## config.mk

```make
export PLATFORM = ihp-sg13g2
export DESIGN_NAME = register_bank
export DESIGN_NICKNAME = d
export VERILOG_FILES = /design/src/rtl/register_bank.sv
export SDC_FILE = /design/constraint.sdc
export NUM_CORES = 1
export LEC_CHECK = 0
export ABC_AREA = 1
export BUFFER_PORTS_ARGS = -buffer_cell sg13g2_buf_2
export CORE_ASPECT_RATIO = 1.25
export CORE_UTILIZATION = 45
export CTS_BUF_LIST = sg13g2_buf_2 sg13g2_buf_4 sg13g2_buf_8
export DETAILED_ROUTE_END_ITERATION = 8
export GPL_ROUTABILITY_DRIVEN = 1
export PLACE_DENSITY_LB_ADDON = 0.2
export SETUP_SLACK_MARGIN = 0.1
export SLEW_MARGIN = 20
export SYNTH_ARGS = -nofsm -noshare
export SYNTH_HDL_FRONTEND = slang
export SYNTH_SLANG_ARGS = --single-unit
export TNS_END_PERCENT = 50
```

## constraint.sdc

```tcl
create_clock -name clk -period 3.92 [get_ports clk]
set_input_delay 0.784 -clock clk [delete_from_list [all_inputs] [get_ports clk]]
set_output_delay 0.784 -clock clk [all_outputs]
set_load 0.02 [all_outputs]
```

## src/rtl/register_bank.sv

```systemverilog
// Register bank with two combinational read ports and load/inc/dec/clear writes.
// Optional same-cycle write-to-read forwarding: define REGISTER_BANK_BYPASS_EN.
module register_bank #(
  parameter int          WIDTH     = 8,
  parameter int          DEPTH     = 4,
  parameter int          ADDR_W    = 2,
  parameter int unsigned RESET_VAL = 10
) (
  input  logic              clk,
  input  logic              rst_n,
  input  logic              load,
  input  logic [1:0]        op,
  input  logic [ADDR_W-1:0] waddr,
  input  logic [WIDTH-1:0]  data,
  input  logic [ADDR_W-1:0] raddr_a,
  input  logic [ADDR_W-1:0] raddr_b,
  output logic [WIDTH-1:0]  out_a,
  output logic [WIDTH-1:0]  out_b,
  output logic              zero_a,
  output logic              carry
);

  localparam int              LP_IW    = (DEPTH > 1) ? $clog2(DEPTH) : 1;
  localparam logic [WIDTH-1:0] LP_RST  = RESET_VAL[WIDTH-1:0];
  localparam logic [WIDTH-1:0] LP_ONE  = WIDTH'(1);
  localparam logic [ADDR_W:0]  LP_DEPTH = (ADDR_W + 1)'(DEPTH);

  // Declaration initialisers give a deterministic power-up state before the first reset.
  logic [WIDTH-1:0] r_mem [DEPTH] = '{default: LP_RST};
  logic             r_carry = 1'b0;

  logic [WIDTH-1:0] w_rd_a;
  logic [WIDTH-1:0] w_rd_b;
  logic [WIDTH-1:0] w_old;
  logic [WIDTH-1:0] w_wnext;
  logic             w_cnext;
  logic             w_win;
  logic             w_wen;

  assign w_win = ({1'b0, waddr} < LP_DEPTH);
  assign w_wen = load & w_win;

  // Addresses at or beyond DEPTH never match an entry, so they read as zero.
  always_comb begin
    w_rd_a = '0;
    w_rd_b = '0;
    w_old  = '0;
    for (int unsigned i = 0; i < DEPTH; i++) begin
      if (raddr_a == i[ADDR_W-1:0]) w_rd_a = r_mem[i[LP_IW-1:0]];
      if (raddr_b == i[ADDR_W-1:0]) w_rd_b = r_mem[i[LP_IW-1:0]];
      if (waddr   == i[ADDR_W-1:0]) w_old  = r_mem[i[LP_IW-1:0]];
    end
  end

  always_comb begin
    w_wnext = w_old;
    w_cnext = r_carry;
    case (op)
      2'b00: w_wnext = data;
      2'b01: begin
        w_wnext = w_old + LP_ONE;
        w_cnext = &w_old;
      end
      2'b10: begin
        w_wnext = w_old - LP_ONE;
        w_cnext = ~|w_old;
      end
      default: w_wnext = '0;
    endcase
  end

  always_ff @(posedge clk) begin
    if (!rst_n) begin
      for (int unsigned i = 0; i < DEPTH; i++) r_mem[i[LP_IW-1:0]] <= LP_RST;
      r_carry <= 1'b0;
    end else if (w_wen) begin
      for (int unsigned i = 0; i < DEPTH; i++) begin
        if (waddr == i[ADDR_W-1:0]) r_mem[i[LP_IW-1:0]] <= w_wnext;
      end
      r_carry <= w_cnext;
    end
  end

`ifdef REGISTER_BANK_BYPASS_EN
  logic w_byp;
  assign w_byp = load & rst_n & (op == 2'b00) & w_win;
  assign out_a = (w_byp && (raddr_a == waddr)) ? data : w_rd_a;
  assign out_b = (w_byp && (raddr_b == waddr)) ? data : w_rd_b;
`else
  assign out_a = w_rd_a;
  assign out_b = w_rd_b;
`endif

  assign zero_a = (out_a == '0);
  assign carry  = r_carry;

endmodule

```

### Yosys cells after proc, flatten, opt, wreduce, memory -nomap -nowiden

Memory sizes are Yosys's and may differ from the RTL's.
Index checks and enable logic that the tools add are counted.

| word-level totals | value |
|---|---|
| flip-flop bits (word level) | 1 |
| RAM bits | 32 |
| output and inout port bits | 18 |
| word-level logic and storage cells | 64 |
| memories kept | 1 |

Memories:

| memory | words | width | read ports | clocked after memory_dff | write ports | line | RTL |
|---|---|---|---|---|---|---|---|
| r_mem | 4 | 8 | 4 | 0 | 4 | 29 | `logic [WIDTH-1:0] r_mem [DEPTH] = '{default: LP_RST};` |

| operators by class | value |
|---|---|
| $add $sub $neg | 2 |
| equality and inequality tests | 11 |
| multiplexer cells | 35 |
| bitwise logic cells | 4 |
| reductions and logical operators | 10 |

Operator list:

| operator | count |
|---|---|
| 8-bit 2-to-1 mux | 16 |
| 8-bit one-hot mux with 3 select lines | 1 |
| 1-bit 2-to-1 mux | 17 |
| 2-bit == test (second input constant) | 7 |
| 8-bit by 1-bit adder with 8-bit output (second input constant) | 1 |
| 2-bit by 1-bit == test with 1-bit output (second input constant) | 4 |
| 2-bit logical NOT | 4 |
| 8-bit logical NOT | 1 |
| 8-bit AND reduction | 1 |
| 8-bit OR reduction | 1 |
| 8-bit by 1-bit subtractor with 8-bit output (second input constant) | 1 |
| 1-bit OR | 4 |
| 1-bit one-hot mux with 2 select lines | 1 |
| 2-bit AND reduction | 1 |
| 2-bit nonzero test | 1 |
| 1-bit logical NOT | 1 |

### Logic depth before layout (Yosys ltp)

Gate-level depths: netlist of the first run.

| depth | value |
|---|---|
| word-level depth | 8 |
| gate-level depth with buffers | 17 |
| depth with buffers taken out | 17 |

### Worst setup path before layout of the first run

OpenSTA, ideal clock, no wires.

| timing | value |
|---|---|
| path kind | in2out |
| start point | input raddr_a[1] |
| end point | output zero_a |
| data arrival time | 1.525 ns |
| required time | 3.136 ns |
| path slack | 1.611 ns |
| stages | 5 |
| buffers on the path | 0 |
| path through | nor2b_1 -> a22oi_1 -> nand3_1 -> nor4_1 -> and2_1 |

| between the ends | value |
|---|---|
| cells in the longest elaborated chain, start to end | 6 |
| elaborated cells between the ends (all ways) | 9 |
| those cells by class | 3 x eq/ne; 4 x mux; 2 x reduce/logical |

RTL lines:

| what | line | RTL |
|---|---|---|
| from (decl) | 15 | `input logic [ADDR_W-1:0] raddr_a,` |
| 2-bit logical NOT | 49 | `if (raddr_a == i[ADDR_W-1:0]) w_rd_a = r_mem[i[LP_IW-1:0]];` |
| 8-bit 2-to-1 mux (3 in series) | 49 |  |
| 8-bit 2-to-1 mux * | 49 |  |
| net out_a[6] | 17 | `output logic [WIDTH-1:0] out_a,` |
| 8-bit logical NOT * | 94 | `assign zero_a = (out_a == '0);` |
| to (decl) | 19 | `output logic zero_a,` |

Mark *: on every way through the listed nets, which the timed path passes. The rest lies on a longest branch.

### Worst setup path after layout of the first run

| timing | value |
|---|---|
| start point | input raddr_a[0] |
| end point | output zero_a |

| between the ends | value |
|---|---|
| cells in the longest elaborated chain, start to end | 6 |
| elaborated cells between the ends (all ways) | 9 |
| those cells by class | 3 x eq/ne; 4 x mux; 2 x reduce/logical |

RTL lines:

| what | line |
|---|---|
| 2-bit logical NOT | 49 |
| 8-bit 2-to-1 mux (3 in series) | 49 |
| 8-bit 2-to-1 mux * | 49 |
| 8-bit logical NOT * | 94 |

Every way passes the cells marked *; elsewhere a longest branch is shown, timed or not.

==> impl_metrics.csv, run 1 <==
group,metric,value,unit
outcome,status,"complete, no violations",
sta,drv_fanout,0,
floorplanning,core,0.00909,mm²
clocking,numClockSinks,33,
detailed_routing,wl_metal3,4.45,mm
synth,synth_ff_type,"dfrbpq_1",
critical_path,crit_type,"primary input to primary output",
synth,syn_inst,338,
detailed_routing,drc,0,
floorplanning,ios,37,
layout,area_growth,17.5,%
floorplanning,num_rows,28,
clocking,clock_latency,0.22,ns
critical_path,required,3.14,ns
synth,syn_area_per_cell,12.4,µm²
critical_path,r2r_end,"r_mem[1][4]",
floorplanning,initial_utilization,46.1,%
clocking,cts_tree,"done",
critical_path,endpoint_kind,"primary output",
synth,ys_seq_area_share,38.6,%
clocking,numCtsBuffers,9,
detailed_routing,drtIter0Drc,153,
layout,nets,440,
detailed_routing,drt_pass1_iterations,4,
synth,ys_types,25,
clocking,cts-root-buf,"buf_4",
sta,slew_headroom,85.7,%
critical_path,cp_max_fo,8,
clocking,cts_max_path_buffers,2,
synth,syn-cell-area,0.00419,mm²
detailed_routing,vias,2506,
floorplanning,taps,0,
floorplanning,fp.dieArea,0.0173,mm²
layout,drive_gt1_share,15.0,%
detailed_routing,wl_metal4,703,µm
sta,final_hold_viol_count,0,
hold_path,holdPathStages,2,
global_route,grt_pass1_wl,15.3,mm
detailed_routing,drt-metal2-wl,4.76,mm
sta,tns,0,ns
layout,mostFrequentLayoutCell,"nand2_1",
floorplanning,die-height,143,µm
global_route,antenna_found_initial,0,
critical_path,crit_arrival,1.61,ns
place,gp_congestion,0.504,
synth,ys_ff_latch,33,
critical_path,slowest_delay,0.17,ns
critical_path,crit_chain,"buf_2 -> nor2b_1 -> a22oi_1 -> nand3_1 -> nor4_1 -> and2_1 -> buf_2",
layout,final_cell_mix,"nand2_1 (104), inv_1 (49), buf_2 (36)",
sta,tightest_slew,0.358,ns
sta,slew_violations,0,
global_route,grt_max_degree,9,
detailed_routing,wl_per_cell,23.4,µm
sta,whs,0.329,ns
sta,fmax,0.417,GHz
power_and_ir_drop,p_leak,277,nW
synth,synth_warnings,1,
clocking,clk_pin_slew,0.04,ns
critical_path,cp_slowest_cell,"nor4_1",
hold_path,min_to,"r_mem[0][3]",
detailed_routing,vias_per_cell,5.88,
critical_path,crit_buf_inv,2,
global_route,grt-ovfl-total,0,
critical_path,crit_cells,7,
critical_path,rr_startpoint,"r_mem[2][1]",
sta,finalClockSkew,0.00566,ns
clocking,ctsHoldBuffers,0,
detailed_routing,drtAntennaViolNets,0,
sta,setup_violations,0,
sta,fin_crit,2.40,ns
detailed_routing,drt-total-wl,9.95,mm
layout,antennaDiodeCount,0,
clocking,postCtsSetupRepairBufs,0,
place,port_buffers,36,
clocking,htree_levels,3,
place,dp_hpwl,7.96,mm
critical_path,crit_top_cell,"buf_2",
power_and_ir_drop,peakVddDrop,2.27,mV
critical_path,r2r_cells,13,
clocking,cts.repair.resized,0,
sta,rsz0062_at_grt,"false",
global_route,grt_pass1_vias,2463,
hold_path,min_from,"r_mem[0][3]",
power_and_ir_drop,powerDensity,154,mW/mm²
hold_path,hold_class,"flip-flop to flip-flop",
floorplanning,die_w,121,µm
critical_path,r2r_setup_slack,2.36,ns
sta,period_share,61.2,%
critical_path,crit_family,"simple AND/OR/NAND/NOR gates",
global_route,track_usage,8.09,%
critical_path,start_kind,"primary input",
job,maxCapViolations,0,
report_power, final:
group	internal [W]	switching [W]	total (W)
clock network	0.0000895	0.0000869	0.000177
registers	0.000462	0.0000104	0.000473
logic	0.0000364	0.0000727	0.000109
cells by family after synthesis:
kind of cell              Yosys count  synth area share (%)
buffers and inverters              47                  6.88
and+or+nand+nor                   178                  34.5
AOI/OAI and AO/OA                  71                  17.2
other                               1                 0.173
DFF                                33                  38.6
xor gates and xnor gates            8                  2.77
sequential cells by signal, summed over array words and instances, names as in the netlist:
name / cells
carry: 1
r_mem: 32
per-stage QoR:
step	cell area, µm²	power, W	utilization [%]	setup slack, ns	std cells
finish	4930	0.000759	54.2	1.52	426
global route	4930	0.000792	54.2	1.45	426
CTS	4930	0.000761	54.2	1.53	426
detailed placement	4760	0.000586	52.3	1.52	410
global placement	4760	0.000586	52.3	1.52	410
floorplan	4430	0.000546	-	1.61	370
routing by layer:
metal	share of wire, %	vias up	track usage, %
Metal1	-	1291	-
Metal2	48	1114	20.1
Metal3	45	97	13.0
Metal4	7.1	4	0
Metal5	0.41	-	0
tightest hold or removal path: stages (launching register included):
cell	delay, ns
dfrbpq_1	0.20
inv_1	0.04
a22oi_1	0.05
synth_stat cells, types with 4 or more instances:
cell,n,area (µm²)
a22oi_1,34,369
xnor2_1,8,116
nand2_1,104,755
nor4_1,4,43.5
inv_1,42,229
nor2b_1,8,72.6
o21ai_1,31,281
nand2_2,10,109
nor2_2,6,65.3
nand3_1,21,191
nor2_1,14,102
dfrbpq_1,33,1620
worst max path at each step:
stage | to | from | slack [ns]
2_1_floorplan | zero_a | raddr_a[1] | 1.61
3_3_place_gp | zero_a | raddr_a[0] | 1.52
3_5_place_dp | r_mem[1][4] | waddr[0] | 1.52
4_1_cts | zero_a | raddr_a[0] | 1.53
5_1_grt | zero_a | raddr_a[1] | 1.45
6_report | zero_a | raddr_a[0] | 1.52
cell type report:
class / instances / area, µm²
repair buffers: 42 / 370
multi-input cells: 257 / 2280
tie cells: 33 / 240
clock buffers: 9 / 131
clock inverters: 7 / 38.1
inverters: 45 / 250
fillers: 547 / 4170
flip-flops and latches: 33 / 1620
Power figures use the tool's default switching activity.
==> run 2, diff against run 1 <==
==> constraint.sdc (replaced) <==
create_clock -name clk -period 2.25 [get_ports clk]
set_input_delay 0.45 -clock clk [delete_from_list [all_inputs] [get_ports clk]]
set_output_delay 0.45 -clock clk [all_outputs]
set_load 0.02 [all_outputs]
==> impl_metrics.csv, run 2 (synthesized netlist as in run 1, its figures left out) <==
group,metric,value,unit
floorplanning,die-height,143,µm
critical_path,cp_max_fo,7,
sta,period_share,78.0,%
sta,slew_headroom,83.9,%
floorplanning,core,0.00909,mm²
critical_path,crit_top_cell,"nand2_1",
place,dp_cells,411,
layout,drive_gt1_share,15.0,%
layout,antennaDiodeCount,0,
critical_path,rr_startpoint,"r_mem[3][4]",
sta,drv_fanout,0,
critical_path,crit_family,"simple AND/OR/NAND/NOR gates",
global_route,track_usage,8.44,%
critical_path,crit_start,"waddr[1]",
critical_path,r2r_cells,12,
detailed_routing,drtIter0Drc,190,
layout,area_growth,17.7,%
global_route,metal2_usage,21.2,%
layout,mostFrequentLayoutCell,"nand2_1",
layout,nets,441,
global_route,grt_max_degree,9,
global_route,metal3_usage,13.3,%
power_and_ir_drop,powerDensity,269,mW/mm²
floorplanning,num_rows,28,
critical_path,slowest_delay,0.36,ns
global_route,grt_busiest_layer,"Metal2",
sta,setup_violations,0,
clocking,cts_tree,"done",
floorplanning,initial_utilization,46.1,%
critical_path,crit_chain,"buf_2 -> inv_2 -> nor2_2 -> a221oi_1 -> xnor2_1 -> nor2_1 -> nand4_1 -> o21ai_1 -> xnor2_1 -> nand2_1 -> nand2_2 -> nand2_1 -> nand2_1",
sta,tightest_slew,0.403,ns
detailed_routing,drt_pass1_iterations,5,
critical_path,crit_cells,13,
critical_path,r2r_end,"r_mem[2][6]",
outcome,status,"complete, no violations",
clocking,clock_latency,0.23,ns
global_route,grtUsagemetal4,0.0813,%
sta,rsz0062_at_grt,"false",
layout,finalNonFillerCells,427,
critical_path,crit_arrival,1.87,ns
place,port_buffers,36,
job,maxCapViolations,0,
clocking,cts.repair.resized,0,
critical_path,cp_slowest_cell,"a221oi_1",
place,gp_congestion,0.519,
floorplanning,ios,37,
layout,final_cell_mix,"nand2_1 (104), inv_1 (49), buf_2 (36)",
clocking,cts-root-buf,"buf_4",
clocking,numCtsBuffers,9,
floorplanning,die_w,121,µm
power_and_ir_drop,peakVddDrop,4.85,mV
power_and_ir_drop,p_leak,274,nW
detailed_routing,vias,2573,
floorplanning,taps,0,
hold_path,hold_class,"flip-flop to flip-flop",
detailed_routing,drt-total-wl,10.2,mm
detailed_routing,drc,0,
global_route,grt_pass1_vias,2559,
global_route,grt_pass1_wl,15.9,mm
clocking,ctsHoldBuffers,0,
clocking,htree_levels,3,
clocking,postCtsSetupRepairBufs,0,
sta,slew_violations,0,
critical_path,crit_buf_inv,2,
critical_path,r2r_setup_slack,0.70,ns
clocking,cts_max_path_buffers,2,
critical_path,start_kind,"primary input",
sta,fin_crit,1.75,ns
global_route,grt-ovfl-total,0,
layout,largest_reg_flops,32,
detailed_routing,wl_per_cell,23.8,µm
layout,postLayoutCoreUtil,54.2,%
detailed_routing,vias_per_cell,6.03,
sta,fmax,0.570,GHz
critical_path,endpoint_kind,"flip-flop",
detailed_routing,drtAntennaViolNets,0,
critical_path,required,2.36,ns
clocking,clk_pin_slew,0.04,ns
sta,whs,0.333,ns
floorplanning,fp.dieArea,0.0173,mm²
sta,tns,0,ns
sta,finalClockSkew,0.00514,ns
critical_path,crit_end,"r_mem[2][6]",
sta,final_hold_viol_count,0,
global_route,antenna_found_initial,0,
critical_path,crit_type,"primary input to flip-flop",
clocking,numClockSinks,33,
place,dp_hpwl,7.94,mm
-- run 2: cell type report --
class                   count  area [µm²]
flip-flops and latches     33        1620
clock buffers               9         131
multi-input cells         257        2280
repair buffers             43         377
inverters                  45         250
tie cells                  33         240
clock inverters             7        38.1
fillers                   567        4160
-- run 2: worst register-to-register path, stage by stage (launching register included) --
cell and delay (ns):
dfrbpq_1 0.19, inv_1 0.06, o21ai_1 0.07, a221oi_1 0.27, xnor2_1 0.19, nor2_1 0.09
nand4_1 0.11, o21ai_1 0.07, xnor2_1 0.11, nand2_1 0.07, nand2_2 0.06, nand2_1 0.07
nand2_1 0.04
-- run 2: stage by stage --
stage	setup WS [ns]	cell area, µm²	power (W)
2_1_floorplan	0.609	4430	0.000952
3_3_place_gp	0.321	4760	0.00102
3_5_place_dp	0.288	4760	0.00102
4_1_cts	0.522	4930	0.00133
5_1_grt	0.408	4930	0.00139
6_report	0.496	4930	0.00133
-- run 2: routing by layer --
metal | vias up | routed length [µm]
Metal3 | 128 | 4620
Metal2 | 1145 | 4810
Metal5 | - | 9
Metal4 | 2 | 742
Metal1 | 1298 | -
-- run 2: worst min-delay path by stage --
stage                            from     endpoint  slack, ns  cells after the start
final                           carry        carry       0.33                      2
after global routing            carry        carry       0.35                      2
after CTS                       carry        carry       0.33                      2
after detailed placement        carry        carry       0.32                      2
after global placement          carry        carry       0.32                      2
after floorplan           r_mem[2][6]  r_mem[2][6]       0.29                      2
-- run 2: report_power, final --
part	internal (W)	switching, W
combinational	0.0000639	0.000130
sequential	0.000806	0.0000183
clock	0.000156	0.000154
total	0.00103	0.000302
